This design was run with a modified .lib file in place of the original IHP SG13G2 PDK's. Gate delays, capacitances and power were changed (see the excerpt below), so these are not the results of the original IHP SG13G2. The PDK's .lef, .gds and wire RC files are unchanged.

==> src/rtl/spi_pkg.sv <==
// spi_pkg: definitions shared by the SPI slave files.
//   spi_state_t   - slave FSM state encoding
//   CPOL_*/CPHA_* - clock polarity / phase mode constants
//   SETTLE_CYCLES - clocks until the synchronizer pipeline holds only pin-derived values
package spi_pkg;

    typedef enum logic {
        ST_IDLE   = 1'b0,
        ST_ACTIVE = 1'b1
    } spi_state_t;

    localparam bit CPOL_LOW   = 1'b0;
    localparam bit CPOL_HIGH  = 1'b1;
    localparam bit CPHA_LEAD  = 1'b0;
    localparam bit CPHA_TRAIL = 1'b1;

    localparam int SETTLE_CYCLES = 3;

endpackage

==> src/rtl/spi_sync_edge.sv <==
// spi_sync_edge: two-flop synchronizer for an asynchronous input plus
// rise/fall detection on the synchronized value.
//   clk   - system clock
//   rst   - synchronous active-high reset; all flops load RESET_VAL
//   raw   - asynchronous input
//   level - synchronized value
//   rise  - one-cycle pulse on a synchronized 0->1 transition
//   fall  - one-cycle pulse on a synchronized 1->0 transition
module spi_sync_edge
    import spi_pkg::*;
#(
    parameter bit RESET_VAL = 1'b0
) (
    input  logic clk,
    input  logic rst,
    input  logic raw,
    output logic level,
    output logic rise,
    output logic fall
);

    logic meta;
    logic prev;

    always_ff @(posedge clk) begin
        if (rst) begin
            meta  <= RESET_VAL;
            level <= RESET_VAL;
            prev  <= RESET_VAL;
        end else begin
            meta  <= raw;
            level <= meta;
            prev  <= level;
        end
    end

    assign rise = level & ~prev;
    assign fall = ~level & prev;

endmodule

==> src/rtl/spi_slave.sv <==
// spi_slave: oversampled SPI slave with valid/ready word interfaces.
//
// state     | meaning
// ----------+-------------------------------------------
// ST_IDLE   | ss high (or not yet seen high after reset)
// ST_ACTIVE | ss low, shifting frames of DATA_W bits
//
// Ports:
//   clk_in, rst_in                 - system clock, synchronous active-high reset
//   sck_in, ss_in, mosi_in         - asynchronous SPI pins from the master
//   miso_out, miso_oe_out          - serial data / output enable to the master
//   tx_data_in, tx_valid_in,
//   tx_ready_out                   - load handshake into the single-word TX holding register
//   rx_data_out, rx_valid_out,
//   rx_ready_in                    - received word handshake
//   rx_overrun_out, tx_underrun_out - single-cycle error pulses
module spi_slave
    import spi_pkg::*;
#(
    parameter int DATA_W    = 8,
    parameter bit CPOL      = CPOL_LOW,
    parameter bit CPHA      = CPHA_LEAD,
    parameter bit MSB_FIRST = 1'b1
) (
    input  logic              clk_in,
    input  logic              rst_in,
    input  logic              sck_in,
    input  logic              ss_in,
    input  logic              mosi_in,
    output logic              miso_out,
    output logic              miso_oe_out,
    input  logic [DATA_W-1:0] tx_data_in,
    input  logic              tx_valid_in,
    output logic              tx_ready_out,
    output logic [DATA_W-1:0] rx_data_out,
    output logic              rx_valid_out,
    input  logic              rx_ready_in,
    output logic              rx_overrun_out,
    output logic              tx_underrun_out
);

    localparam int CNT_W = $clog2(DATA_W);

    spi_state_t        state, next_state;
    logic              sck_sync, sck_rise, sck_fall;
    logic              ss_sync, ss_rise, ss_fall;
    logic              mosi_meta, mosi_sync;
    logic [1:0]        settle;
    logic              armed;
    logic              leading, trailing;
    logic              start, sample, drive, wrap;
    logic [CNT_W-1:0]  bit_cnt;
    logic [DATA_W-1:0] hold, load_word, load_rest, tx_shift, tx_rest;
    logic [DATA_W-1:0] rx_shift, rx_next;
    logic              hold_full, filler, miso_bit, load_first, tx_first;

    spi_sync_edge #(.RESET_VAL(CPOL)) u_sck_sync (
        .clk(clk_in), .rst(rst_in), .raw(sck_in),
        .level(sck_sync), .rise(sck_rise), .fall(sck_fall)
    );

    spi_sync_edge #(.RESET_VAL(1'b1)) u_ss_sync (
        .clk(clk_in), .rst(rst_in), .raw(ss_in),
        .level(ss_sync), .rise(ss_rise), .fall(ss_fall)
    );

    always_ff @(posedge clk_in) begin
        if (rst_in) begin
            mosi_meta <= 1'b1;
            mosi_sync <= 1'b1;
        end else begin
            mosi_meta <= mosi_in;
            mosi_sync <= mosi_meta;
        end
    end

    // The ss synchronizer resets to 1, so a pin already low at reset release
    // would look like a falling edge. Arm only once ss is seen high after the
    // pipeline has flushed, so a frame needs a genuine ss falling edge.
    always_ff @(posedge clk_in) begin
        if (rst_in) begin
            settle <= '0;
            armed  <= 1'b0;
        end else begin
            if (settle != 2'(SETTLE_CYCLES))
                settle <= settle + 2'd1;
            if (settle == 2'(SETTLE_CYCLES) && ss_sync)
                armed <= 1'b1;
        end
    end

    assign leading  = (sck_rise | sck_fall) & (sck_sync != CPOL);
    assign trailing = (sck_rise | sck_fall) & (sck_sync == CPOL);

    always_ff @(posedge clk_in) begin
        if (rst_in)
            state <= ST_IDLE;
        else
            state <= next_state;
    end

    always_comb begin
        next_state = state;
        start      = 1'b0;
        sample     = 1'b0;
        drive      = 1'b0;
        case (state)
            ST_IDLE: begin
                if (ss_fall && armed) begin
                    next_state = ST_ACTIVE;
                    start      = 1'b1;
                end
            end
            ST_ACTIVE: begin
                // SCK edges coinciding with ss release belong to no frame.
                if (ss_rise) begin
                    next_state = ST_IDLE;
                end else begin
                    sample = (CPHA == CPHA_LEAD) ? leading : trailing;
                    drive  = (CPHA == CPHA_LEAD) ? trailing : leading;
                end
            end
            default: next_state = ST_IDLE;
        endcase
    end

    assign wrap = sample && (bit_cnt == CNT_W'(DATA_W - 1));

    always_comb begin
        load_word = hold_full ? hold : '1;
        if (MSB_FIRST) begin
            load_first = load_word[DATA_W-1];
            load_rest  = {load_word[DATA_W-2:0], 1'b1};
            tx_first   = tx_shift[DATA_W-1];
            tx_rest    = {tx_shift[DATA_W-2:0], 1'b1};
            rx_next    = {rx_shift[DATA_W-2:0], mosi_sync};
        end else begin
            load_first = load_word[0];
            load_rest  = {1'b1, load_word[DATA_W-1:1]};
            tx_first   = tx_shift[0];
            tx_rest    = {1'b1, tx_shift[DATA_W-1:1]};
            rx_next    = {mosi_sync, rx_shift[DATA_W-1:1]};
        end
    end

    always_ff @(posedge clk_in) begin
        if (rst_in)
            bit_cnt <= '0;
        else if (state != ST_ACTIVE || ss_rise)
            bit_cnt <= '0;
        else if (sample)
            bit_cnt <= wrap ? '0 : bit_cnt + CNT_W'(1);
    end

    always_ff @(posedge clk_in) begin
        if (rst_in) begin
            hold      <= '0;
            hold_full <= 1'b0;
        end else if (tx_valid_in && !hold_full) begin
            hold      <= tx_data_in;
            hold_full <= 1'b1;
        end else if (start || wrap) begin
            hold_full <= 1'b0;
        end
    end

    // A frame boundary at the end of a transfer loads the shifter (filler if
    // nothing is held) but may never be clocked; the underrun is reported on
    // the first sample of a filler frame so only frames the master actually
    // clocks raise it.
    always_ff @(posedge clk_in) begin
        if (rst_in) begin
            tx_shift        <= '1;
            miso_bit        <= 1'b1;
            filler          <= 1'b0;
            tx_underrun_out <= 1'b0;
        end else begin
            tx_underrun_out <= sample && (bit_cnt == '0) && filler;
            if (start) begin
                filler <= !hold_full;
                if (CPHA == CPHA_LEAD) begin
                    miso_bit <= load_first;
                    tx_shift <= load_rest;
                end else begin
                    tx_shift <= load_word;
                end
            end else if (wrap) begin
                // Next frame's first bit goes out on the following drive edge.
                filler   <= !hold_full;
                tx_shift <= load_word;
            end else if (drive) begin
                miso_bit <= tx_first;
                tx_shift <= tx_rest;
            end
        end
    end

    always_ff @(posedge clk_in) begin
        if (rst_in) begin
            rx_shift       <= '0;
            rx_data_out    <= '0;
            rx_valid_out   <= 1'b0;
            rx_overrun_out <= 1'b0;
        end else begin
            rx_overrun_out <= 1'b0;
            if (sample)
                rx_shift <= rx_next;
            if (wrap) begin
                rx_data_out    <= rx_next;
                rx_valid_out   <= 1'b1;
                rx_overrun_out <= rx_valid_out && !rx_ready_in;
            end else if (rx_valid_out && rx_ready_in) begin
                rx_valid_out <= 1'b0;
            end
        end
    end

    assign miso_oe_out  = (state == ST_ACTIVE);
    assign miso_out     = miso_oe_out ? miso_bit : 1'b1;
    assign tx_ready_out = !hold_full;

endmodule
==> config.mk <==
export PLATFORM = ihp-sg13g2
export DESIGN_NAME = spi_slave
export DESIGN_NICKNAME = d
export VERILOG_FILES = /design/src/rtl/spi_pkg.sv /design/src/rtl/spi_sync_edge.sv /design/src/rtl/spi_slave.sv
export SDC_FILE = /design/constraint.sdc
export NUM_CORES = 1
export LEC_CHECK = 0
export BUFFER_PORTS_ARGS = -buffer_cell sg13g2_buf_2
export CORE_MARGIN = 20
export CORE_UTILIZATION = 55
export DETAILED_ROUTE_END_ITERATION = 8
export HOLD_SLACK_MARGIN = 0.1
export LIB_FILES = /design/modified/sg13g2_stdcell_typ_1p20V_25C.lib
export MAX_ROUTING_LAYER = Metal4
export PLACE_DENSITY = 0.86
export SYNTH_ARGS = -nofsm -noshare
export SYNTH_HDL_FRONTEND = slang
export SYNTH_SLANG_ARGS = --single-unit
==> constraint.sdc <==
create_clock -name clk_in -period 1.45 [get_ports clk_in]
set_input_delay 0.29 -clock clk_in [delete_from_list [all_inputs] [get_ports clk_in]]
set_output_delay 0.29 -clock clk_in [all_outputs]
set_load 0.02 [all_outputs]
==> ihp-sg13g2_excerpts/config.mk <==
# Excerpt of ihp-sg13g2/config.mk
# A value set with ?= is a default, which the design's own settings replace.
export DONT_USE_CELLS += \
sg13g2_lgcp_1 \
sg13g2_sighold \
sg13g2_slgcp_1 \
sg13g2_dfrbp_2
export IO_PLACER_V ?= Metal2
export IO_PLACER_H ?= Metal3
export MIN_ROUTING_LAYER    ?= Metal2
export MAX_ROUTING_LAYER    ?= Metal5
==> ihp-sg13g2_excerpts/tech.lef <==
# Excerpt of ihp-sg13g2/lef/sg13g2_tech.lef
LAYER Metal2
  TYPE ROUTING ;
  DIRECTION VERTICAL ;
  PITCH 0.48 ;
  WIDTH 0.20 ;
END Metal2
LAYER Metal3
  TYPE ROUTING ;
  DIRECTION HORIZONTAL ;
  PITCH 0.42 ;
  WIDTH 0.20 ;
END Metal3
LAYER Metal4
  TYPE ROUTING ;
  DIRECTION VERTICAL ;
  PITCH 0.48 ;
  WIDTH 0.20 ;
END Metal4
LAYER Metal5
  TYPE ROUTING ;
  DIRECTION HORIZONTAL ;
  PITCH 0.42 ;
  WIDTH 0.20 ;
END Metal5
# Excerpt of ihp-sg13g2/lef/sg13g2_stdcell.lef
SITE CoreSite
  CLASS CORE ;
  SIZE 0.48 BY 3.78 ;
END CoreSite
==> ihp-sg13g2_excerpts/setRC.tcl <==
# Excerpt of ihp-sg13g2/setRC.tcl
# kohm/um and pF/um, for estimates until the routed wires are extracted.
set_layer_rc -layer Metal2 -resistance 2.53519E-03 -capacitance 1.69121E-04
set_layer_rc -layer Metal3 -resistance 1.54329E-03 -capacitance 1.82832E-04
set_layer_rc -layer Metal4 -resistance 6.31424E-04 -capacitance 1.66454E-04
set_layer_rc -layer Metal5 -resistance 6.84051E-04 -capacitance 8.57431E-05
set_wire_rc -signal -resistance 2.07259E-03 -capacitance 1.73072E-04
set_wire_rc -clock -resistance 2.48603E-03 -capacitance 1.44812E-04
==> ihp-sg13g2_excerpts/modified/cells.lib <==
/* modified .lib (not the original values) */
/* Excerpt of the modified library that the flow read. Cells: for some kinds of gate, the type with
   the most instances after synthesis. Some cells of the worst setup path after layout are included.
   Some of that path's arcs have their delay table, with only the index points near the path's slews
   and loads. Where several tables fit an arc's edges, the slowest sets its delay; tables that set
   no delay on this path are left out. Further tables are examples, with their first few index
   points only. Other cells, attributes and tables are omitted. */
/* /design/modified/sg13g2_stdcell_typ_1p20V_25C.lib (modified) */
library (sg13g2_stdcell_typ_1p20V_25C) {
  delay_model : table_lookup;
  capacitive_load_unit (1,pf);
  leakage_power_unit : "1pW";
  time_unit : "1ns";
  voltage_unit : "1V";
  nom_voltage : 1.2;
  power_lut_template (POWER_7x7ds1) {
    variable_1 : input_transition_time;
    variable_2 : total_output_net_capacitance;
  }
  lu_table_template (TIMING_DELAY_7x7ds1) {
    variable_1 : input_net_transition;
    variable_2 : total_output_net_capacitance;
  }
  power_lut_template (passive_POWER_7x1ds1) {
    variable_1 : input_transition_time;
  }
  cell (sg13g2_a21oi_1) {
    area : 9.072;
    cell_leakage_power : 138.517;
    pin (Y) {
      direction : "output";
      function : "!((A1*A2)+B1)";
      timing () {
        related_pin : "A1";
        timing_sense : negative_unate;
        timing_type : combinational;
        cell_rise (TIMING_DELAY_7x7ds1) {
          index_1 ("0.0186, 0.0966, 0.174");
          index_2 ("0.001, 0.0234");
          values ( \
            "0.041281, 0.157259", \
            "0.0639301, 0.185823", \
            "0.0763282, 0.209838" \
          );
        }
      }
      internal_power () {
        related_pin : "B1";
        rise_power (POWER_7x7ds1) {
          index_1 ("0.0186, 0.0966, 0.174");
          index_2 ("0.001, 0.0234, 0.039");
          values ( \
            "0.00187406, 0.00224798, 0.00221348", \
            "0.00182439, 0.00204001, 0.00208015", \
            "0.00195308, 0.00197604, 0.00202576" \
          );
        }
      }
    }
    pin (A1) {
      direction : "input";
      capacitance : 0.00244128;
    }
    pin (A2) {
      direction : "input";
      capacitance : 0.00247009;
    }
    pin (B1) {
      direction : "input";
      capacitance : 0.00233141;
    }
  }
  cell (sg13g2_and3_1) {
    area : 12.7008;
    cell_leakage_power : 241.992;
    pin (X) {
      direction : "output";
      function : "(A*B*C)";
      timing () {
        related_pin : "A";
        timing_sense : positive_unate;
        timing_type : combinational;
        cell_rise (TIMING_DELAY_7x7ds1) {
          index_1 ("0.0186, 0.0966");
          index_2 ("0.001, 0.0234, 0.039");
          values ( \
            "0.0979914, 0.180404, 0.228323", \
            "0.132653, 0.215622, 0.263855" \
          );
        }
      }
    }
    pin (A) {
      direction : "input";
      capacitance : 0.00207929;
    }
    pin (B) {
      direction : "input";
      capacitance : 0.00206182;
    }
    pin (C) {
      direction : "input";
      capacitance : 0.00206843;
    }
  }
  cell (sg13g2_buf_1) {
    area : 7.2576;
    cell_leakage_power : 146.722;
    pin (X) {
      direction : "output";
      function : "A";
      timing () {
        related_pin : "A";
        timing_sense : positive_unate;
        timing_type : combinational;
        cell_rise (TIMING_DELAY_7x7ds1) {
          index_1 ("0.0186, 0.0966, 0.174");
          index_2 ("0.001, 0.0234, 0.039");
          values ( \
            "0.0357846, 0.0830268, 0.114402", \
            "0.0597415, 0.107444, 0.13887", \
            "0.0747274, 0.122961, 0.154327" \
          );
        }
      }
    }
    pin (A) {
      direction : "input";
      capacitance : 0.00212759;
    }
  }
  cell (sg13g2_dfrbpq_1) {
    area : 48.9888;
    cell_leakage_power : 1021.03;
    pin (Q) {
      direction : "output";
      function : "IQ";
      timing () {
        related_pin : "CLK";
        timing_sense : non_unate;
        timing_type : rising_edge;
        cell_rise (TIMING_DELAY_7x7ds1) {
          index_1 ("0.0186, 0.0966, 0.174");
          index_2 ("0.001, 0.0234, 0.039");
          values ( \
            "0.118797, 0.168383, 0.201303", \
            "0.147351, 0.197374, 0.230382", \
            "0.16686, 0.21679, 0.24979" \
          );
        }
      }
    }
    pin (CLK) {
      direction : "input";
      capacitance : 0.00315744;
      internal_power () {
        rise_power (passive_POWER_7x1ds1) {
          index_1 ("0.0186, 0.0966, 0.174");
          values ( \
            "0.0122619, 0.0118332, 0.0118625" \
          );
        }
      }
    }
    pin (D) {
      direction : "input";
      capacitance : 0.00161837;
    }
    pin (RESET_B) {
      direction : "input";
      capacitance : 0.00579879;
    }
    ff (IQ,IQN) {
      clear : "RESET_B'";
      clocked_on : "CLK";
      next_state : "D";
    }
  }
  cell (sg13g2_inv_1) {
    area : 5.4432;
    cell_leakage_power : 134.827;
    pin (Y) {
      direction : "output";
      function : "!(A)";
      timing () {
        related_pin : "A";
        timing_sense : negative_unate;
        timing_type : combinational;
        cell_rise (TIMING_DELAY_7x7ds1) {
          index_1 ("0.0186, 0.0966");
          index_2 ("0.001, 0.0234");
          values ( \
            "0.0183026, 0.0755582", \
            "0.0354517, 0.113367" \
          );
        }
      }
    }
    pin (A) {
      direction : "input";
      capacitance : 0.0031542;
    }
  }
  cell (sg13g2_mux2_1) {
    area : 18.144;
    cell_leakage_power : 349.801;
    pin (X) {
      direction : "output";
      function : "(!S*A0)+(S*A1)";
      timing () {
        related_pin : "A0";
        timing_sense : positive_unate;
        timing_type : combinational;
        cell_rise (TIMING_DELAY_7x7ds1) {
          index_1 ("0.0186, 0.0966");
          index_2 ("0.001, 0.0234");
          values ( \
            "0.087094, 0.164946", \
            "0.126244, 0.204463" \
          );
        }
      }
    }
    pin (A0) {
      direction : "input";
      capacitance : 0.00283616;
    }
    pin (A1) {
      direction : "input";
      capacitance : 0.0029423;
    }
    pin (S) {
      direction : "input";
      capacitance : 0.00515132;
    }
  }
  cell (sg13g2_nand2_1) {
    area : 7.2576;
    cell_leakage_power : 89.3702;
    pin (Y) {
      direction : "output";
      function : "!(A*B)";
      internal_power () {
        related_pin : "B";
        rise_power (POWER_7x7ds1) {
          index_1 ("0.0186, 0.0966, 0.174");
          index_2 ("0.001, 0.0234, 0.039");
          values ( \
            "0.00199488, 0.00214576, 0.00212052", \
            "0.00183887, 0.00200654, 0.00201186", \
            "0.00195784, 0.00194348, 0.00198143" \
          );
        }
      }
    }
    pin (A) {
      direction : "input";
      capacitance : 0.00271277;
    }
    pin (B) {
      direction : "input";
      capacitance : 0.00279943;
    }
  }
  cell (sg13g2_nand3_1) {
    area : 9.072;
    pin (Y) {
      direction : "output";
      function : "!(A*B*C)";
      timing () {
        related_pin : "A";
        timing_sense : negative_unate;
        timing_type : combinational;
        cell_rise (TIMING_DELAY_7x7ds1) {
          index_1 ("0.174, 0.3294");
          index_2 ("0.0234, 0.039, 0.0648");
          values ( \
            "0.169853, 0.220621, 0.296578", \
            "0.224138, 0.287852, 0.37587" \
          );
        }
      }
    }
    pin (A) {
      direction : "input";
      capacitance : 0.00270698;
    }
    pin (B) {
      direction : "input";
      capacitance : 0.00282892;
    }
    pin (C) {
      direction : "input";
      capacitance : 0.00280042;
    }
  }
  cell (sg13g2_nand3b_1) {
    area : 12.7008;
    pin (Y) {
      direction : "output";
      function : "!(!A_N*B*C)";
      timing () {
        related_pin : "A_N";
        timing_sense : positive_unate;
        timing_type : combinational;
        cell_fall (TIMING_DELAY_7x7ds1) {
          index_1 ("0.0966, 0.174");
          index_2 ("0.0234, 0.039, 0.0648");
          values ( \
            "0.25055, 0.34601, 0.503483", \
            "0.270437, 0.366088, 0.523554" \
          );
        }
      }
    }
    pin (A_N) {
      direction : "input";
      capacitance : 0.00208921;
    }
    pin (B) {
      direction : "input";
      capacitance : 0.0027947;
    }
    pin (C) {
      direction : "input";
      capacitance : 0.00281045;
    }
  }
  cell (sg13g2_nand4_1) {
    area : 10.8864;
    pin (Y) {
      direction : "output";
      function : "!(A*B*C*D)";
      timing () {
        related_pin : "C";
        timing_sense : negative_unate;
        timing_type : combinational;
        cell_fall (TIMING_DELAY_7x7ds1) {
          index_1 ("0.0186, 0.0966");
          index_2 ("0.001, 0.0234");
          values ( \
            "0.0807735, 0.262256", \
            "0.106937, 0.292844" \
          );
        }
      }
    }
    pin (A) {
      direction : "input";
      capacitance : 0.00269877;
    }
    pin (B) {
      direction : "input";
      capacitance : 0.00282972;
    }
    pin (C) {
      direction : "input";
      capacitance : 0.00284733;
    }
    pin (D) {
      direction : "input";
      capacitance : 0.00281938;
    }
  }
  cell (sg13g2_nor2b_1) {
    area : 9.072;
    cell_leakage_power : 237.07;
    pin (Y) {
      direction : "output";
      function : "!(A+!B_N)";
      timing () {
        related_pin : "A";
        timing_sense : negative_unate;
        timing_type : combinational;
        cell_rise (TIMING_DELAY_7x7ds1) {
          index_1 ("0.0186, 0.0966, 0.174");
          index_2 ("0.001, 0.0234");
          values ( \
            "0.0388542, 0.184897", \
            "0.0640795, 0.223696", \
            "0.0776779, 0.260482" \
          );
        }
      }
    }
    pin (A) {
      direction : "input";
      capacitance : 0.00330353;
    }
    pin (B_N) {
      direction : "input";
      capacitance : 0.0025605;
    }
  }
  cell (sg13g2_o21ai_1) {
    area : 9.072;
    cell_leakage_power : 159.566;
    pin (Y) {
      direction : "output";
      function : "!((A1+A2)*B1)";
      timing () {
        related_pin : "A2";
        timing_sense : negative_unate;
        timing_type : combinational;
        cell_rise (TIMING_DELAY_7x7ds1) {
          index_1 ("0.0186, 0.0966");
          index_2 ("0.001, 0.0234");
          values ( \
            "0.0426932, 0.157946", \
            "0.0641651, 0.183954" \
          );
        }
      }
      timing () {
        related_pin : "B1";
        timing_sense : negative_unate;
        timing_type : combinational;
        when : "(!A1 * A2)";
        cell_fall (TIMING_DELAY_7x7ds1) {
          index_1 ("0.174, 0.3294");
          index_2 ("0.001, 0.0234, 0.039");
          values ( \
            "0.0455202, 0.14502, 0.195869", \
            "0.0558293, 0.183015, 0.242561" \
          );
        }
      }
    }
    pin (A1) {
      direction : "input";
      capacitance : 0.00337155;
    }
    pin (A2) {
      direction : "input";
      capacitance : 0.0033406;
    }
    pin (B1) {
      direction : "input";
      capacitance : 0.00320963;
    }
  }
  cell (sg13g2_or2_1) {
    area : 9.072;
    cell_leakage_power : 256.216;
    pin (X) {
      direction : "output";
      function : "(A+B)";
      timing () {
        related_pin : "A";
        timing_sense : positive_unate;
        timing_type : combinational;
        cell_rise (TIMING_DELAY_7x7ds1) {
          index_1 ("0.0186, 0.0966");
          index_2 ("0.001, 0.0234");
          values ( \
            "0.052421, 0.113777", \
            "0.0869833, 0.148826" \
          );
        }
      }
    }
    pin (A) {
      direction : "input";
      capacitance : 0.00261688;
    }
    pin (B) {
      direction : "input";
      capacitance : 0.00243495;
    }
  }
  cell (sg13g2_tiehi) {
    area : 7.2576;
    cell_leakage_power : 79.5506;
    pin (L_HI) {
      direction : "output";
      function : "1";
    }
  }
  cell (sg13g2_xor2_1) {
    area : 14.5152;
    cell_leakage_power : 234.718;
    pin (X) {
      direction : "output";
      function : "(A^B)";
      timing () {
        related_pin : "A";
        timing_sense : non_unate;
        timing_type : combinational;
        cell_rise (TIMING_DELAY_7x7ds1) {
          index_1 ("0.0186, 0.0966, 0.174");
          index_2 ("0.001, 0.0234, 0.039");
          values ( \
            "0.0411083, 0.133467, 0.196723", \
            "0.0611377, 0.156637, 0.220099", \
            "0.073395, 0.176141, 0.240134" \
          );
        }
      }
    }
    pin (A) {
      direction : "input";
      capacitance : 0.00476857;
    }
    pin (B) {
      direction : "input";
      capacitance : 0.00426256;
    }
  }
}
The following results are with the modified .lib, not the original.
==> Cells and area after synthesis, for the excerpt's cell types <==
{ "synth_cell_usage": {"columns": ["cell_type", "n", "area_um2"], "rows": [
  ["dfrbpq_1", 52, 2547.4],
  ["nand2_1", 50, 362.9],
  ["a21oi_1", 42, 381.0],
  ["o21ai_1", 18, 163.3],
  ["buf_1", 12, 87.1],
  ["nand3b_1", 9, 114.3],
  ["nand3_1", 6, 54.4],
  ["inv_1", 6, 32.7],
  ["nor2b_1", 5, 45.4],
  ["or2_1", 5, 45.4],
  ["and3_1", 3, 38.1],
  ["xor2_1", 2, 29.0],
  ["nand4_1", 2, 21.8],
  ["mux2_1", 1, 18.1],
  ["tiehi", 1, 7.3],
  ["other types (10)", 28, 303.0],
  ["total", 242, 4251.1]
]} }

==> Slew, load and delay along the final worst setup path <==
With extracted wires. A load is pins plus wire; the timer also models wire resistance, so a delay can differ from the table's value at that load.
{ "layout_path_start": {"path_type": "register -> register", "launch_clk_at_ns": 0.1561} }
{ "layout_arcs": {"columns": ["cell_type", "pins", "edge_in_out", "wire_delay_in_ns", "in_slew_ns", "fanout", "output_load_pF", "arc_delay_ns", "out_arrival_ns"], "rows": [
  ["dfrbpq_1", "CLK->Q", "rise->rise", 0.0000, 0.0374, 4, 0.0185, 0.1644, 0.3204],
  ["nand4_1", "C->Y", "rise->fall", 0.0001, 0.0629, 2, 0.0112, 0.1791, 0.4997],
  ["nand3b_1", "A_N->Y", "fall->fall", 0.0001, 0.1580, 7, 0.0320, 0.3184, 0.8182],
  ["nand3_1", "A->Y", "fall->rise", 0.0005, 0.2904, 7, 0.0301, 0.2361, 1.0548],
  ["o21ai_1", "B1->Y", "rise->fall", 0.0002, 0.1844, 1, 0.0046, 0.0623, 1.1173],
  ["o21ai_1", "A2->Y", "fall->rise", 0.0000, 0.0473, 1, 0.0048, 0.0705, 1.1878]
]} }
{ "layout_path_end": {"arrival_ns": 1.1879, "required_time_ns": 1.5102, "setup_slack_ns": 0.3223} }

The following results are with the modified .lib, not the original.
==> metrics.md <==
| Metric | Value |
|---|---|
| Result of the run | complete, no violations |
| Core Area | 7260 um2 |
| Antenna viol nets, final | 0 |
| Number of cells on the worst hold path | 1 |
| Register-to-register setup slack | 0.32 ns |
| Arrival @ worst endpoint | 1.19 ns |
| Share of post-route cells with drive strength above 1 | 11.9% |
| Number of cells in the design after placement | around 320 |
| Synthesis-stage register bit count | 52 |
| Final Hold Violating Endpoints | 0 |
| Overall power of the completed layout | 2.78 mW |
| Largest fanout of any net on the critical path | 7 |
| Critical path class | flop to flop |
| Inserted tap cell count | 0 |
| Data required, critical path | 1.51 ns |
| Leakage dissipation | 241 nW |
| Diodes inserted | 0 |
| Setup-failing EPs final | 0 |
| Area overhead of the layout relative to synthesis | 18.1% |
| Congestion Overflow GR | 0 |
| Setup Total Neg Slack | 0 ns |
| Slew headroom | 87.2% |
| Largest clock skew in the final design | approximately 0.0043 ns |
| Fraction of post-synthesis cell area in the top cell type by area | 59.9% |
| Die outline area | 16,400 um2 |
| Fin util | between 60 and 70% |
| Total of buffers placed on input and output ports | 28 |
| Synth top area cells | sg13g2_dfrbpq_1 (60%), sg13g2_a21oi_1 (9.0%), sg13g2_nand2_1 (8.5%), sg13g2_o21ai_1 (3.8%), sg13g2_nand3b_1 (2.7%) |
| # H-tree levels | 3 |
| Drt first pass iters | 4 |
| Worst hold-check slack | 0.221 ns |
| Final GP Congestion | around 0.58 |
| Global-route wire length before repair | 11,000 um |
| Drt initial violations | 109 |
| End of the worst register-to-register path | tx_shift[1] |
| Setup repair after global routing missed its margin | no |
| Latest clock arrival within the worst-skew pair | 0.16 ns |
| Post-synthesis instance total | about 240 |
| Shortest clock period the worst path allows after layout | 1.13 ns |
| Worst path bufs/invs | 0 |
| Die Span Y | roughly 130 um |
| Die width | 128 um |
| Type of the most critical hold path | flop to flop |
| Global router's overall resource usage | 8.30% |
| Clock sink count | 52 |
| Total routed wirelength | 6550 um |
| WHS Endpoint | u_sck_sync.level |
| Vias | 1,802 |
| Number of max-fanout violations in the final report | 0 |
| Hold bufs inserted after CTS | 0 |
| Worst-case reg-to-reg path depth | 5 |
| Max cap viols | 0 |
| Post-route fraction of the period consumed by the critical path | 77.8% |
| Number of cell rows | 22 |
| Syn avg cell area | ~18 um2 |
| Final net count | 350 |
| Cell area power density | between 500 and 600 nW/um2 |
| Root buf cell | sg13g2_buf_4 |
| Biggest area consumer among synthesized cells | sg13g2_dfrbpq_1 |
| IO Pins | 29 |
| Deepest clock path buffer count | 2 |
| Post-detailed-placement half-perimeter wirelength | approximately 5100 um |
| Initial antenna violation count | 0 |
| Leading cell types by count after synthesis | sg13g2_dfrbpq_1 (52), sg13g2_nand2_1 (50), sg13g2_a21oi_1 (42), sg13g2_o21ai_1 (18), sg13g2_buf_1 (12) |
| Transition time at the pin with the least slew margin | roughly 0.32 ns |
| Cell area after synthesis | 4250 um2 |
| Worst min-delay path startpoint | u_sck_sync.meta |
| Post-route non-filler standard cell count | 337 |
| Number of distinct standard cells referenced by the synthesized netlist | 25 |
| Kind of cell with the highest combined delay on the critical path | simple AND/OR/NAND/NOR gates |
| Largest incremental delay on the critical path | ~0.32 ns |
| Reg-to-reg startpoint | bit_cnt[1] |
| Cell with the largest stage delay on the worst path | sg13g2_nand3b_1 |
| Max frequency | 887 MHz |
| Final-layout fill cell count | 332 |
| Initial Utilization | around 60% |
| Max IR drop VDD | 4.23 mV |
| Critical Path End Type | flop |
| Top flip-flop cell by instance count after synthesis | sg13g2_dfrbpq_1 |
| Vias in the first global route | 1,915 |
| Post_cts resized | 0 |
| Leading cell type by number of instances after synthesis | sg13g2_dfrbpq_1 |
| Clk slew on worst S/H paths | 0.04 ns |
| Final max-slew violation count | 0 |
| Cells along the critical path | nand4_1 -> nand3b_1 -> nand3_1 -> o21ai_1 -> o21ai_1 |
| Number of buffers created by CTS | 9 |
| Sequential share of the synthesized area | 59.9% |
| Crit path launch type | flop |
| DRC violations left | 0 |
| Library cell appearing most often on the critical path | sg13g2_o21ai_1 |
| Maximum number of pins on one net before global-route repair | 9 |
| Routed len/inst | 19.4 um |
| CTS tree | built |
| Setup fix buffers added after clock tree synthesis | 0 |
| Per-cell via count in the routed design | 5.35 |
| Number of warning messages in the yosys log | 1 |
## sequential cells by signal, summed over array words and instances (netlist names), 2 cells and up
| signal | cells |
|---|---|
| rx_shift | 7 |
| settle | 2 |
| tx_shift | 8 |
| bit_cnt | 3 |
| hold | 8 |
| rx_data_out | 8 |
## cell families (layout without fill, tap and decap cells)
kind of cell / Yosys count / after routing / synth area share (%)
xor+xnor: 3 / 3 / 1.02
flops: 52 / 52 / 59.9
other cells: 1 / 52 / 0.171
compound gates: 60 / 60 / 12.8
mux: 1 / 1 / 0.427
simple gates: 105 / 105 / 21.7
buf+inv: 20 / 64 / 3.93
## worst max-delay path by stage
| stage | start | end | slack (ns) | cells after the start |
|---|---|---|---|---|
| after floorplan | miso_oe_out | tx_shift[0] | 0.40 | 6 |
| after global placement | u_sck_sync.level | tx_shift[7] | 0.40 | 5 |
| after detailed placement | bit_cnt[0] | tx_shift[4] | 0.33 | 5 |
| after CTS | bit_cnt[0] | tx_shift[1] | 0.33 | 5 |
| after global routing | bit_cnt[0] | tx_shift[1] | 0.21 | 5 |
| final | bit_cnt[1] | tx_shift[1] | 0.32 | 5 |
## layout make-up
class / count / area (um2) / area share, %
Inverter: 6 / 32.7 / 0.651
Multi-Input combinational cell: 169 / 1530 / 30.5
Timing Repair Buffer: 45 / 379 / 7.56
Tie cell: 52 / 377 / 7.52
Clock buffer: 9 / 131 / 2.60
Clock inverter: 4 / 21.8 / 0.434
Sequential cell: 52 / 2550 / 50.8
## power by group
| part | switching (mW) | internal [mW] |
|---|---|---|
| Combinational | 0.0588 | 0.0333 |
| Sequential | 0.0138 | 2.14 |
| Clock | 0.316 | 0.217 |
| Total | 0.388 | 2.39 |
## metal layers
layer	routed length, um	vias to the layer above	GRT usage, %	part of all wire, %
Metal4	133	0	0	2.0
Metal5	0	-	-	0
Metal1	-	991	-	-
Metal2	3600	783	14.8	55
Metal3	2810	28	9.65	43
## stage by stage
stage               instance area (um2)  setup slack (ns)
finish                             5020             0.322
global route                       5020             0.207
CTS                                5020             0.331
detailed placement                 4870             0.330
global placement                   4870             0.403
floorplan                          4620             0.402
## placed cells by master (no fill, tap or decap)
cell / n
sg13g2_buf_2: 29
sg13g2_nand2_1: 50
sg13g2_nor4_1: 2
sg13g2_and3_1: 3
sg13g2_inv_1: 10
sg13g2_and2_1: 1
sg13g2_or2_1: 5
sg13g2_o21ai_1: 18
sg13g2_dfrbpq_1: 52
sg13g2_nand2b_1: 11
sg13g2_xnor2_1: 1
sg13g2_nand3b_1: 9
sg13g2_nor4_2: 1
sg13g2_nand2_2: 1
sg13g2_xor2_1: 2
sg13g2_nand3_1: 6
sg13g2_nand4_1: 2
sg13g2_nor2_1: 5
sg13g2_nor2b_1: 5
sg13g2_tiehi: 52
sg13g2_nor3_1: 3
sg13g2_mux2_1: 1
sg13g2_buf_4: 9
sg13g2_a21oi_1: 42
sg13g2_buf_1: 16
sg13g2_or4_1: 1
(Power assumes the default switching activity.)
